===== src/rtl/window_linebuffer9x9.sv =====
// Raster pixel stream to sliding WIN x WIN window, fed by WIN-1 cascaded line buffers.
// Optional WIN_COORD_EN adds win_x/win_y outputs with the window's top-left coordinate.
module window_linebuffer9x9 #(
  parameter int IMG_W = 28,
  parameter int IMG_H = 28,
  parameter int WIN   = 9,
  parameter int PIX_W = 7
) (
  input  logic                       clk,
  input  logic                       rst_n,
  input  logic                       pix_valid,
  input  logic                       pix_sof,
  input  logic [PIX_W-1:0]           pix_in,
  output logic                       win_valid,
  output logic [WIN*WIN*PIX_W-1:0]   window_flat,
  output logic                       frame_done
`ifdef WIN_COORD_EN
  ,
  output logic [$clog2(IMG_W)-1:0]   win_x,
  output logic [$clog2(IMG_H)-1:0]   win_y
`endif
);

  localparam int XW = $clog2(IMG_W);
  localparam int YW = $clog2(IMG_H);
  localparam logic [XW-1:0] X_LAST = XW'(IMG_W - 1);
  localparam logic [YW-1:0] Y_LAST = YW'(IMG_H - 1);
  localparam logic [XW-1:0] X_WIN0 = XW'(WIN - 1);
  localparam logic [YW-1:0] Y_WIN0 = YW'(WIN - 1);

  logic [XW-1:0]    x_cnt;
  logic [YW-1:0]    y_cnt;
  logic [XW-1:0]    cur_x;
  logic [YW-1:0]    cur_y;
  logic             accept;
  logic             win_hit;
  logic             last_pix;

  logic [PIX_W-1:0] lb_mem  [WIN-1][IMG_W];
  logic [PIX_W-1:0] new_col [WIN];
  logic [PIX_W-1:0] win_q   [WIN*WIN];

  // pix_sof overrides the counters so a mid-frame sof restarts at (0,0)
  always_comb begin
    accept   = pix_valid;
    cur_x    = pix_sof ? '0 : x_cnt;
    cur_y    = pix_sof ? '0 : y_cnt;
    win_hit  = (cur_x >= X_WIN0) && (cur_y >= Y_WIN0);
    last_pix = (cur_x == X_LAST) && (cur_y == Y_LAST);
  end

  always_ff @(posedge clk or negedge rst_n) begin
    if (!rst_n) begin
      x_cnt <= '0;
      y_cnt <= '0;
    end else if (accept) begin
      if (cur_x == X_LAST) begin
        x_cnt <= '0;
        y_cnt <= (cur_y == Y_LAST) ? '0 : cur_y + 1'b1;
      end else begin
        x_cnt <= cur_x + 1'b1;
        y_cnt <= cur_y;
      end
    end
  end

  // Buffer WIN-2 holds the previous row; each older buffer takes what the younger one held
  always_ff @(posedge clk) begin
    if (accept) begin
      for (int i = 0; i < WIN - 2; i++) begin
        lb_mem[i][cur_x] <= lb_mem[i+1][cur_x];
      end
      lb_mem[WIN-2][cur_x] <= pix_in;
    end
  end

  always_comb begin
    for (int i = 0; i < WIN - 1; i++) begin
      new_col[i] = lb_mem[i][cur_x];
    end
    new_col[WIN-1] = pix_in;
  end

  always_ff @(posedge clk or negedge rst_n) begin
    if (!rst_n) begin
      for (int k = 0; k < WIN * WIN; k++) begin
        win_q[k] <= '0;
      end
    end else if (accept) begin
      for (int r = 0; r < WIN; r++) begin
        for (int c = 0; c < WIN - 1; c++) begin
          win_q[r*WIN + c] <= win_q[r*WIN + c + 1];
        end
        win_q[r*WIN + WIN - 1] <= new_col[r];
      end
    end
  end

  for (genvar k = 0; k < WIN * WIN; k++) begin : g_flat
    assign window_flat[PIX_W*k +: PIX_W] = win_q[k];
  end

  always_ff @(posedge clk or negedge rst_n) begin
    if (!rst_n) begin
      win_valid  <= 1'b0;
      frame_done <= 1'b0;
    end else begin
      win_valid  <= accept && win_hit;
      frame_done <= accept && last_pix;
    end
  end

`ifdef WIN_COORD_EN
  always_ff @(posedge clk or negedge rst_n) begin
    if (!rst_n) begin
      win_x <= '0;
      win_y <= '0;
    end else if (accept && win_hit) begin
      win_x <= cur_x - X_WIN0;
      win_y <= cur_y - Y_WIN0;
    end
  end
`endif

endmodule


===== config.mk =====
export PLATFORM = asap7
export DESIGN_NAME = window_linebuffer9x9
export DESIGN_NICKNAME = d
export VERILOG_FILES = /design/src/rtl/window_linebuffer9x9.sv
export SDC_FILE = /design/constraint.sdc
export NUM_CORES = 2
export LEC_CHECK = 0
export BUFFER_PORTS_ARGS = -buffer_cell BUFx2_ASAP7_75t_R
export CORE_ASPECT_RATIO = 0.5
export CORE_MARGIN = 1.5
export CORE_UTILIZATION = 61
export CORNER = TC
export DETAILED_ROUTE_END_ITERATION = 16
export PLACE_DENSITY = 0.81
export RECOVER_POWER = 100
export SLEW_MARGIN = 20
export SYNTH_ARGS = -nofsm -noshare
export SYNTH_HDL_FRONTEND = slang
export SYNTH_SLANG_ARGS = --single-unit

===== constraint.sdc =====
# times in ps, capacitances in fF
create_clock -name clk -period 470 [get_ports clk]
set_input_delay 47 -clock clk [delete_from_list [all_inputs] [get_ports clk]]
set_output_delay 47 -clock clk [all_outputs]
set_load 1 [all_outputs]

===== asap7_excerpts/config.mk =====
# From asap7/config.mk (excerpt)
# A value set with ?= is a default, which the design's own settings replace.
export DONT_USE_CELLS          = *x1p*_ASAP7* *xp*_ASAP7*
export DONT_USE_CELLS          += SDF* ICG*
export IO_PLACER_H             ?= M4
export IO_PLACER_V             ?= M5
export MIN_ROUTING_LAYER       ?= M2
export MIN_CLK_ROUTING_LAYER   ?= M4
export MAX_ROUTING_LAYER       ?= M7

===== asap7_excerpts/tech.lef =====
# From asap7/lef/asap7_tech_1x_201209.lef (excerpt)
LAYER M1
  TYPE ROUTING ;
  DIRECTION VERTICAL ;
  PITCH 0.036 ;
  WIDTH 0.018 ;
END M1
LAYER M2
  TYPE ROUTING ;
  DIRECTION HORIZONTAL ;
  WIDTH 0.018 ;
  PITCH 0.045 0.036 ;
END M2
LAYER M3
  TYPE ROUTING ;
  DIRECTION VERTICAL ;
  PITCH 0.036 ;
  WIDTH 0.018 ;
END M3
LAYER M4
  TYPE ROUTING ;
  DIRECTION HORIZONTAL ;
  PITCH 0.048 ;
  WIDTH 0.024 ;
END M4
LAYER M5
  TYPE ROUTING ;
  DIRECTION VERTICAL ;
  PITCH 0.048 ;
  WIDTH 0.024 ;
END M5
LAYER M6
  TYPE ROUTING ;
  DIRECTION HORIZONTAL ;
  PITCH 0.064 ;
  WIDTH 0.032 ;
END M6
LAYER M7
  TYPE ROUTING ;
  DIRECTION VERTICAL ;
  PITCH 0.064 ;
  WIDTH 0.032 ;
  TYPE ROUTING ;
  DIRECTION VERTICAL ;
END M7
# From asap7/lef/asap7sc7p5t_28_R_1x_220121a.lef (excerpt)
SITE asap7sc7p5t
  CLASS CORE ;
  SIZE 0.054 BY 0.270 ;
END asap7sc7p5t

===== asap7_excerpts/setRC.tcl =====
# From asap7/setRC.tcl (excerpt)
# Resistance in kohm and capacitance in fF, per um of wire. Final timing uses extracted values instead.
set_layer_rc -layer M2 -resistance 4.62311E-02 -capacitance 1.84542E-01
set_layer_rc -layer M3 -resistance 3.63251E-02 -capacitance 1.53955E-01
set_layer_rc -layer M4 -resistance 2.03083E-02 -capacitance 1.89434E-01
set_layer_rc -layer M5 -resistance 1.93005E-02 -capacitance 1.71593E-01
set_layer_rc -layer M6 -resistance 1.18619E-02 -capacitance 1.76146E-01
set_layer_rc -layer M7 -resistance 1.25311E-02 -capacitance 1.47030E-01
set_wire_rc -signal -resistance 3.23151E-02 -capacitance 1.73323E-01
set_wire_rc -clock -resistance 5.13971E-02 -capacitance 1.44549E-01

===== asap7_excerpts/cells.lib =====
/* An excerpt, not the whole library; the values are those that the flow read. It holds, for a
   selection of cell families, the type with the most total area after synthesis. It also covers
   part of the worst setup path after synthesis. Delay tables are given for some arcs of that path,
   cut to the rows and columns near its slews and loads. All files have the units and conditions of
   the first. Everything else is left out. */
/* asap7/lib/NLDM/asap7sc7p5t_AO_RVT_TT_nldm_211120.lib.gz */
library (asap7sc7p5t_AO_RVT_TT_nldm_211120) {
  delay_model : table_lookup;
  capacitive_load_unit (1,ff);
  leakage_power_unit : "1pW";
  time_unit : "1ps";
  voltage_unit : "1V";
  nom_temperature : 25;
  nom_voltage : 0.7;
  operating_conditions (PVT_0P7V_25C) {
    process : 1;
    temperature : 25;
    voltage : 0.7;
  }
  cell (AO21x1_ASAP7_75t_R) {
    area : 0.08748;
    leakage_power () {
      value : 121.333;
    }
    pin (Y) {
      direction : output;
      function : "(A1 * A2) + (B)";
    }
    pin (A1) {
      direction : input;
      capacitance : 0.556025;
      rise_capacitance : 0.556025;
      fall_capacitance : 0.547479;
    }
    pin (A2) {
      direction : input;
      capacitance : 0.57002;
      rise_capacitance : 0.57002;
      fall_capacitance : 0.56961;
    }
    pin (B) {
      direction : input;
      capacitance : 0.570737;
      rise_capacitance : 0.56451;
      fall_capacitance : 0.570737;
    }
  }
}
/* asap7/lib/NLDM/asap7sc7p5t_INVBUF_RVT_TT_nldm_220122.lib.gz */
library (asap7sc7p5t_INVBUF_RVT_TT_nldm_211120) {
  lu_table_template (delay_template_7x7_x1) {
    variable_1 : input_net_transition;
    variable_2 : total_output_net_capacitance;
  }
  cell (BUFx2_ASAP7_75t_R) {
    area : 0.0729;
    pin (Y) {
      direction : output;
      function : "A";
      timing () {
        related_pin : "A";
        timing_sense : positive_unate;
        timing_type : combinational;
        cell_fall (delay_template_7x7_x1) {
          index_1 ("5, 10, 20");
          index_2 ("1.44, 2.88, 5.76");
          values ( \
            "18.469, 21.5177, 26.7805", \
            "20.1543, 23.2247, 28.4881", \
            "23.8343, 26.8191, 32.0155" \
          );
        }
      }
    }
    pin (A) {
      direction : input;
      capacitance : 0.534279;
      rise_capacitance : 0.534279;
      fall_capacitance : 0.53423;
    }
  }
  cell (BUFx6f_ASAP7_75t_R) {
    area : 0.1458;
    pin (Y) {
      direction : output;
      function : "A";
      timing () {
        related_pin : "A";
        timing_sense : positive_unate;
        timing_type : combinational;
        cell_fall (delay_template_7x7_x1) {
          index_1 ("10, 20, 40");
          index_2 ("5.76, 11.52, 23.04");
          values ( \
            "19.9362, 23.7036, 30.4251", \
            "23.4789, 27.2467, 33.9522", \
            "29.6023, 33.501, 40.2615" \
          );
        }
      }
    }
    pin (A) {
      direction : input;
      capacitance : 1.20287;
      rise_capacitance : 1.20169;
      fall_capacitance : 1.20287;
    }
  }
}
/* asap7/lib/NLDM/asap7sc7p5t_OA_RVT_TT_nldm_211120.lib.gz */
library (asap7sc7p5t_OA_RVT_TT_nldm_211120) {
  cell (OA21x2_ASAP7_75t_R) {
    area : 0.10206;
    leakage_power () {
      value : 177.822;
    }
    pin (Y) {
      direction : output;
      function : "(A1 * B) + (A2 * B)";
    }
    pin (A1) {
      direction : input;
      capacitance : 0.554684;
      rise_capacitance : 0.547145;
      fall_capacitance : 0.554684;
    }
    pin (A2) {
      direction : input;
      capacitance : 0.584891;
      rise_capacitance : 0.583924;
      fall_capacitance : 0.584891;
    }
    pin (B) {
      direction : input;
      capacitance : 0.572654;
      rise_capacitance : 0.572654;
      fall_capacitance : 0.565111;
    }
  }
}
/* asap7/lib/NLDM/asap7sc7p5t_SEQ_RVT_TT_nldm_220123.lib */
library (asap7sc7p5t_SEQ_RVT_TT_nldm_220123) {
  lu_table_template (delay_template_7x7) {
    variable_1 : input_net_transition;
    variable_2 : total_output_net_capacitance;
  }
  cell (DFFASRHQNx1_ASAP7_75t_R) {
    area : 0.37908;
    pin (QN) {
      direction : output;
      function : "IQN";
      timing () {
        related_pin : "CLK";
        timing_sense : non_unate;
        timing_type : rising_edge;
        cell_fall (delay_template_7x7) {
          index_1 ("5, 10");
          index_2 ("1.44, 2.88");
          values ( \
            "58.133, 67.2161", \
            "59.8579, 68.9454" \
          );
        }
      }
    }
    pin (CLK) {
      direction : input;
      capacitance : 0.462899;
      rise_capacitance : 0.462899;
      fall_capacitance : 0.461096;
    }
    pin (D) {
      direction : input;
      capacitance : 0.561679;
      rise_capacitance : 0.561679;
      fall_capacitance : 0.558755;
    }
    pin (RESETN) {
      direction : input;
      capacitance : 0.73979;
      rise_capacitance : 0.73979;
      fall_capacitance : 0.737324;
    }
    pin (SETN) {
      direction : input;
      capacitance : 1.07945;
      rise_capacitance : 1.07724;
      fall_capacitance : 1.07945;
    }
    ff (IQN,IQNN) {
      clear : "!SETN";
      clocked_on : "CLK";
      next_state : "!D";
      preset : "!RESETN";
    }
  }
  cell (DFFHQNx1_ASAP7_75t_R) {
    area : 0.2916;
    leakage_power () {
      value : 229.737;
    }
    pin (QN) {
      direction : output;
      function : "IQN";
    }
    pin (CLK) {
      direction : input;
      capacitance : 0.474736;
      rise_capacitance : 0.474467;
      fall_capacitance : 0.474736;
    }
    pin (D) {
      direction : input;
      capacitance : 0.558822;
      rise_capacitance : 0.558822;
      fall_capacitance : 0.555706;
    }
    ff (IQN,IQNN) {
      clocked_on : "CLK";
      next_state : "!D";
    }
  }
}
/* asap7/lib/NLDM/asap7sc7p5t_SIMPLE_RVT_TT_nldm_211120.lib.gz */
library (asap7sc7p5t_SIMPLE_RVT_TT_nldm_211120) {
  lu_table_template (delay_template_7x7_x1) {
    variable_1 : input_net_transition;
    variable_2 : total_output_net_capacitance;
  }
  cell (NAND2x1_ASAP7_75t_R) {
    area : 0.08748;
    pin (Y) {
      direction : output;
      function : "(!A) + (!B)";
      timing () {
        related_pin : "B";
        timing_sense : negative_unate;
        timing_type : combinational;
        cell_rise (delay_template_7x7_x1) {
          index_1 ("5, 10, 20, 40");
          index_2 ("0.72, 1.44");
          values ( \
            "8.419, 11.4826", \
            "10.162, 13.1686", \
            "13.3084, 16.7799", \
            "17.7759, 22.5123" \
          );
        }
      }
    }
    pin (A) {
      direction : input;
      capacitance : 0.990183;
      rise_capacitance : 0.990183;
      fall_capacitance : 0.953971;
    }
    pin (B) {
      direction : input;
      capacitance : 0.990331;
      rise_capacitance : 0.988843;
      fall_capacitance : 0.990331;
    }
  }
  cell (NOR2x1_ASAP7_75t_R) {
    area : 0.08748;
    leakage_power () {
      value : 82.0628;
    }
    pin (Y) {
      direction : output;
      function : "(!A * !B)";
    }
    pin (A) {
      direction : input;
      capacitance : 1.00136;
      rise_capacitance : 0.963743;
      fall_capacitance : 1.00136;
    }
    pin (B) {
      direction : input;
      capacitance : 1.01718;
      rise_capacitance : 1.01718;
      fall_capacitance : 1.01471;
    }
  }
  cell (OR3x1_ASAP7_75t_R) {
    area : 0.08748;
    pin (Y) {
      direction : output;
      function : "(A) + (B) + (C)";
      timing () {
        related_pin : "C";
        timing_sense : positive_unate;
        timing_type : combinational;
        cell_fall (delay_template_7x7_x1) {
          index_1 ("20, 40");
          index_2 ("2.88, 5.76");
          values ( \
            "40.6799, 50.9759", \
            "44.4442, 54.7112" \
          );
        }
      }
    }
    pin (A) {
      direction : input;
      capacitance : 0.591509;
      rise_capacitance : 0.591509;
      fall_capacitance : 0.589412;
    }
    pin (B) {
      direction : input;
      capacitance : 0.553062;
      rise_capacitance : 0.541743;
      fall_capacitance : 0.553062;
    }
    pin (C) {
      direction : input;
      capacitance : 0.553348;
      rise_capacitance : 0.540973;
      fall_capacitance : 0.553348;
    }
  }
}

Word level (Yosys, flattened, before mapping)
Memories as Yosys holds them, arrays and structs flattened.
Index checks and enable logic that the tools add are counted.
{ "word_totals": {"regBits": 579, "latchBits": 0, "rom_bits": 0, "mem_count": 1, "mem_bits_rw": 1568, "input_bits": 11, "elab_cells": 133, "output_inout_bits": 569} }
{ "op_classes": {"n_lt_le_gt_ge": 4, "n_reduce_logical": 5, "n_mux": 33, "n_mul": 0, "div": 0, "n_shift": 0, "bitwise": 1, "n_addsub": 2, "eq_ne": 2} }
{ "mem_list": {"columns": ["memory", "depth", "word_bits", "read_ports", "rd_clocked_by_memory_dff", "write_ports", "line_no", "rtl"], "rows": [
  ["lb_mem", 8, 196, 8, 0, 8, "39", "logic [PIX_W-1:0] lb_mem [WIN-1][IMG_W];"]
]} }
{ "op_table": {"columns": ["cell", "n"], "rows": [
  ["binary-select mux 7 bit (select 5 bit)", 8],
  ["two-way mux 196 bit", 1],
  ["two-way mux 7 bit", 17],
  ["demux 7 bit (select 5 bit)", 1],
  ["two-way mux 5 bit", 5],
  ["adder 5 x 1 -> 5 bit (second input constant)", 2],
  ["equality test 5 bit (second input constant)", 2],
  [">= comparator 5 x 4 -> 1 bit (second input constant)", 2],
  [">= comparator 6 bit (second input constant)", 1],
  ["< comparator 6 x 1 -> 1 bit (second input constant)", 1],
  ["inverter 5 -> 6 bit", 1],
  ["logical AND 1 bit", 5],
  ["two-way mux 1 bit", 1]
]} }

Longest topological paths before layout
{ "logic_depth": {"word_depth": 7, "ltp_mapped": 12, "depth_no_buf": 6} }

Worst setup path after synthesis
Ideal clock, no wire load.
{ "synth_timing": {"path_type": "register to register", "start": "register x_cnt[1]", "end": "register y_cnt[4]", "arrival_time_ps": 336.5, "setup_slack_ps": 111.8, "stages_incl_launch_ff": 8, "required_time_ps": 448.4, "period_less_slack_ps": 358.2, "path_cell_list": "DFFASRHQNx1 BUFx6f BUFx2 OR3x1 OR5x1 OR3x1 OR5x1 NAND2x1"} }
{ "synth_between": {"elab_chain_cells": 3} }
{ "synth_rtl": {"columns": ["element", "line_no", "rtl"], "rows": [
  ["from (decl)", "31", "logic [XW-1:0] x_cnt;"],
  ["from (signal assigned)", "61", "x_cnt <= cur_x + 1'b1;"],
  ["two-way mux 5 bit", "46", "cur_x = pix_sof ? '0 : x_cnt;"],
  ["equality test 5 bit", "57", "if (cur_x == X_LAST) begin"],
  ["two-way mux 5 bit", "57", null],
  ["to (signal assigned)", "59", "y_cnt <= (cur_y == Y_LAST) ? '0 : cur_y + 1'b1;"],
  ["to (signal assigned)", "62", "y_cnt <= cur_y;"],
  ["to (decl)", "32", "logic [YW-1:0] y_cnt;"]
]} }
No other way between the ends.
A chain may end at the register's enable or synchronous reset.

Use of the excerpt's cells after synthesis
{ "synth_cell_usage": {"columns": ["lib_cell", "n", "total_area_um2"], "rows": [
  ["DFFHQNx1", 1568, 457.229],
  ["DFFASRHQNx1", 579, 219.487],
  ["AO21x1", 1925, 168.399],
  ["NOR2x1", 1506, 131.745],
  ["OA21x2", 726, 74.096],
  ["NAND2x1", 661, 57.824],
  ["BUFx2", 721, 52.561],
  ["OR3x1", 27, 2.362],
  ["BUFx6f", 11, 1.604],
  ["other types (30)", 2426, 229.533],
  ["all cells", 10150, 1394.839]
]} }

Worst setup path after synthesis, arc by arc
Ideal clock, no wire load.
{ "synth_path_start": {"path_type": "register to register", "launch_clock_arrival_ps": 0.0} }
{ "synth_path_arcs": {"columns": ["lib_cell", "arc", "edges", "input_transition_ps", "fanout", "output_load_fF", "cell_delay_ps"], "rows": [
  ["DFFASRHQNx1", "CLK->QN", "rise->fall", 0.0, 2, 2.39, 62.4],
  ["BUFx6f", "A->Y", "fall->fall", 34.7, 10, 5.89, 28.1],
  ["BUFx2", "A->Y", "fall->fall", 12.2, 10, 5.29, 28.4],
  ["OR3x1", "B->Y", "fall->fall", 22.1, 6, 4.19, 45.7],
  ["OR5x1", "E->Y", "fall->fall", 34.5, 4, 2.54, 60.8],
  ["OR3x1", "C->Y", "fall->fall", 29.3, 5, 4.06, 46.6],
  ["OR5x1", "E->Y", "fall->fall", 34.0, 1, 0.99, 52.4],
  ["NAND2x1", "B->Y", "fall->rise", 18.6, 1, 0.56, 12.1]
]} }
{ "synth_path_end": {"arrival_time_ps": 336.5, "required_time_ps": 448.4, "setup_slack_ps": 111.8} }

==> results.yml <==
outcome:
  status: "complete, but fails checks"
  violations: "max-capacitance violations, max-slew violations, negative setup slack"
power_and_ir_drop:
  p_per_area_mw_per_mm2: 11200
  power.total_mw: 16.8
  p_leak_nw: 1280
  clock_power_share: 0.262
  ir_drop_uv: 6030
  internal_power_mw: 11.7
  switching_share: 0.301
  p_seq_frac: 0.463
  comb_power_share: 0.276
  switching_power_mw: 5.04
die:
  die_y_um: 36.8
  initial_core_util: 0.616
  core-area_mm2: 0.00226
  die_w_um: 70.6
  io-pin-count: 580
  rows: 124
  dieArea_mm2: 0.00260
grt:
  grtUsageTotal: 0.157
  grt_max_degree: 133
  grt_pass1_wl_um: 50600
  grt_pass1_vias: 82000
  grt_overflow: 0
drt:
  ant_nets: 0
  drt_iter0_markers: 2995
  via_per_inst: 8.54
  dr.pass1.iters: 4
  num_vias: 96200
  wl_per_cell_um: 3.14
  wl_um: 35400
  drt_drc_violations_left: 0
clock_network:
  cts-buffers-inserted: 97
  h-tree-depth: 3
  clk_latency_ps: 116
  cts_root_buf: "BUFx16f"
  cts_buffer_depth: 3
  cts_tree: "built"
  cts.sinks: 2147
  cts.clk_slew.worst_paths_ps: 19
synthesis:
  synth_warnings: 1
  ys_top_cells_by_area: "DFFHQNx1 33%, DFFASRHQNx1 16%, AO21x1 12%, NOR2x1 9.4%, OA21x2 5.3%"
  synth_comb_area_leader: "compound AO/OA/AOI/OAI gates"
  synthXorXnorAreaFrac: 0
  synth_compound_area_frac: 0.256
  postSynthAreaPerCell_um2: 0.137
  synth_simple_gate_area_frac: 0.184
  synthesis.area_mm2: 0.00139
  synth_adder_area_share: 0
  synth_most_common_cell: "AO21x1"
  synth_async_sr_flop_share: 0.270
  synthCells: 10200
  synth_common_cells: "1925 x AO21x1, 1568 x DFFHQNx1, 1506 x NOR2x1"
  synth_top_area_cell: "DFFHQNx1"
  synth_top_area_frac: 0.328
  synth_flop_cell: "DFFHQNx1"
  synth_cell_types: 39
  ys_seq_area_frac: 0.485
  ys_ff_latch: 2147
sta:
  finalMaxSlewViolations: 791
  setup_viol: 138
  worst_slew_pin_slew_ps: 563
  hold-worst-slack_ps: 29.7
  finalCritPeriodShare: 1.04
  setup_tns_ps: -905
  fin_worst_skew_ps: 20.2
  fin_crit_ps: 489
  setup_ws_ps: -18.6
  fmax_mhz: 2050
  grt_setup_unrepaired: "yes"
  hold_violations: 0
  relSlewSlack: -0.761
setup_path:
  startpoint_type: "flip-flop"
  endpoint_kind: "flip-flop"
  path_cells: "BUFx6f > BUFx24 > AND2x4 > AO21x1 > OA21x2 > AO32x1 > AOI22x1 > BUFx6f > AO21x1"
  max_stage_delay_ps: 73
  worstSetupPathType: "reg2reg"
  cp_max_fo: 66
  cpMaxStageDelayCell: "DFFASRHQNx1"
  crit_arrival_ps: 581
  crit_required_ps: 563
final_layout:
  syn_to_final_growth_pct: 7.05
  final_util: 0.660
  final_area_mm2: 0.00149
  drive_gt1_frac: 0.256
  final_cells: 11300
  nNetsFinal: 10800
  antenna_cells: 0
placed_design:
  gp_congestion: 0.599
  place_area_mm2: 0.00144
  post-place-ws_ps: 1.56
  place_inst: 11100
  dp_hpwl_um: 22600
  port_buffers: 579
run:
  max_cap_violations: 2
hold_path:
  hold_class: "in2reg"
## registers in the layout, summed over array words and instances (netlist names)
register	cells
frame_done	1
window_flat	567
x_cnt	5
win_valid	1
lb_mem	1568
y_cnt	5
## layout by cell type (no fill, tap or decap), types with 110 or more instances in the layout
cell         count
DFFASRHQNx1    579
OA22x2         142
BUFx24         110
INVx1          681
NOR2x1        1505
AND2x2         397
DFFHQNx1      1568
OA21x2         726
OR2x2          192
BUFx3          113
TIEHIx1        579
BUFx2          702
AO21x1        1923
NAND2x1        661
## final timing paths
check,start,end,slack (ps),cells past startpoint
setup / recovery,x_cnt[0],lb_mem[0][766],-19,9
hold / removal,pix_in[5],lb_mem[1][649],30,3
setup reg to reg,x_cnt[0],lb_mem[0][766],-19,9
hold reg to reg,window_flat[428],window_flat[421],57,2
max in group asynchronous,rst_n,window_flat[319],253,5
min in group asynchronous,rst_n,window_flat[106],66,5
## power groups by stage
stage	clock network, mW	logic (mW)	registers (mW)
floorplan	0	3.67	7.80
global placement	0	4.55	7.91
detailed placement	0	4.59	7.92
CTS	4.36	4.62	7.75
global route	4.50	4.79	7.80
finish	4.38	4.62	7.75
## worst max-delay path, delay by kind of cell, from the launching register on
kind	cells	cell delay (ps)
DFF	1	73
buffers and inverters	3	111
and+or+nand+nor	1	49
AOI/OAI and AO/OA	5	132
## routing by layer
| metal | vias to the layer above | routed length [um] | share of wire | GRT usage |
|---|---|---|---|---|
| M7 | - | 0 | 0 | 0 |
| M6 | 0 | 10 | 0.00028 | 0 |
| M5 | 12 | 867 | 0.025 | 0.0206 |
| M4 | 830 | 6390 | 0.18 | 0.0506 |
| M3 | 8482 | 16400 | 0.46 | 0.309 |
| M2 | 52600 | 11700 | 0.33 | 0.387 |
| M1 | 34200 | - | - | - |
## what timing repair did
action | in CTS | in global routing
setup buffers | 0 | 8
hold buffers | 14 | 0
setup endpoints to repair | 0 | 215
endpoints found under the hold margin | 234 | 0
## logic make-up (layout without fill, tap and decap cells)
logic type | Yosys count | in the layout
AO/OA/AOI/OAI | 3454 | 3454
buffers and inverters | 1629 | 1791
flip-flops | 2147 | 2147
other | 1 | 579
AND/OR/NAND/NOR | 2919 | 2919
## area by class of cell
type / instances / area (um2)
Tie cell: 579 / 25.3
Fill cell: 11100 / 770
Inverter: 685 / 30.1
Clock buffer: 145 / 51.6
Timing Repair Buffer: 924 / 79.9
Multi-Input combinational cell: 6373 / 615
Sequential cell: 2147 / 677
Tap cell: 374 / 10.9
Clock inverter: 37 / 3.97
No activity file was read; power rests on OpenSTA's default activity.
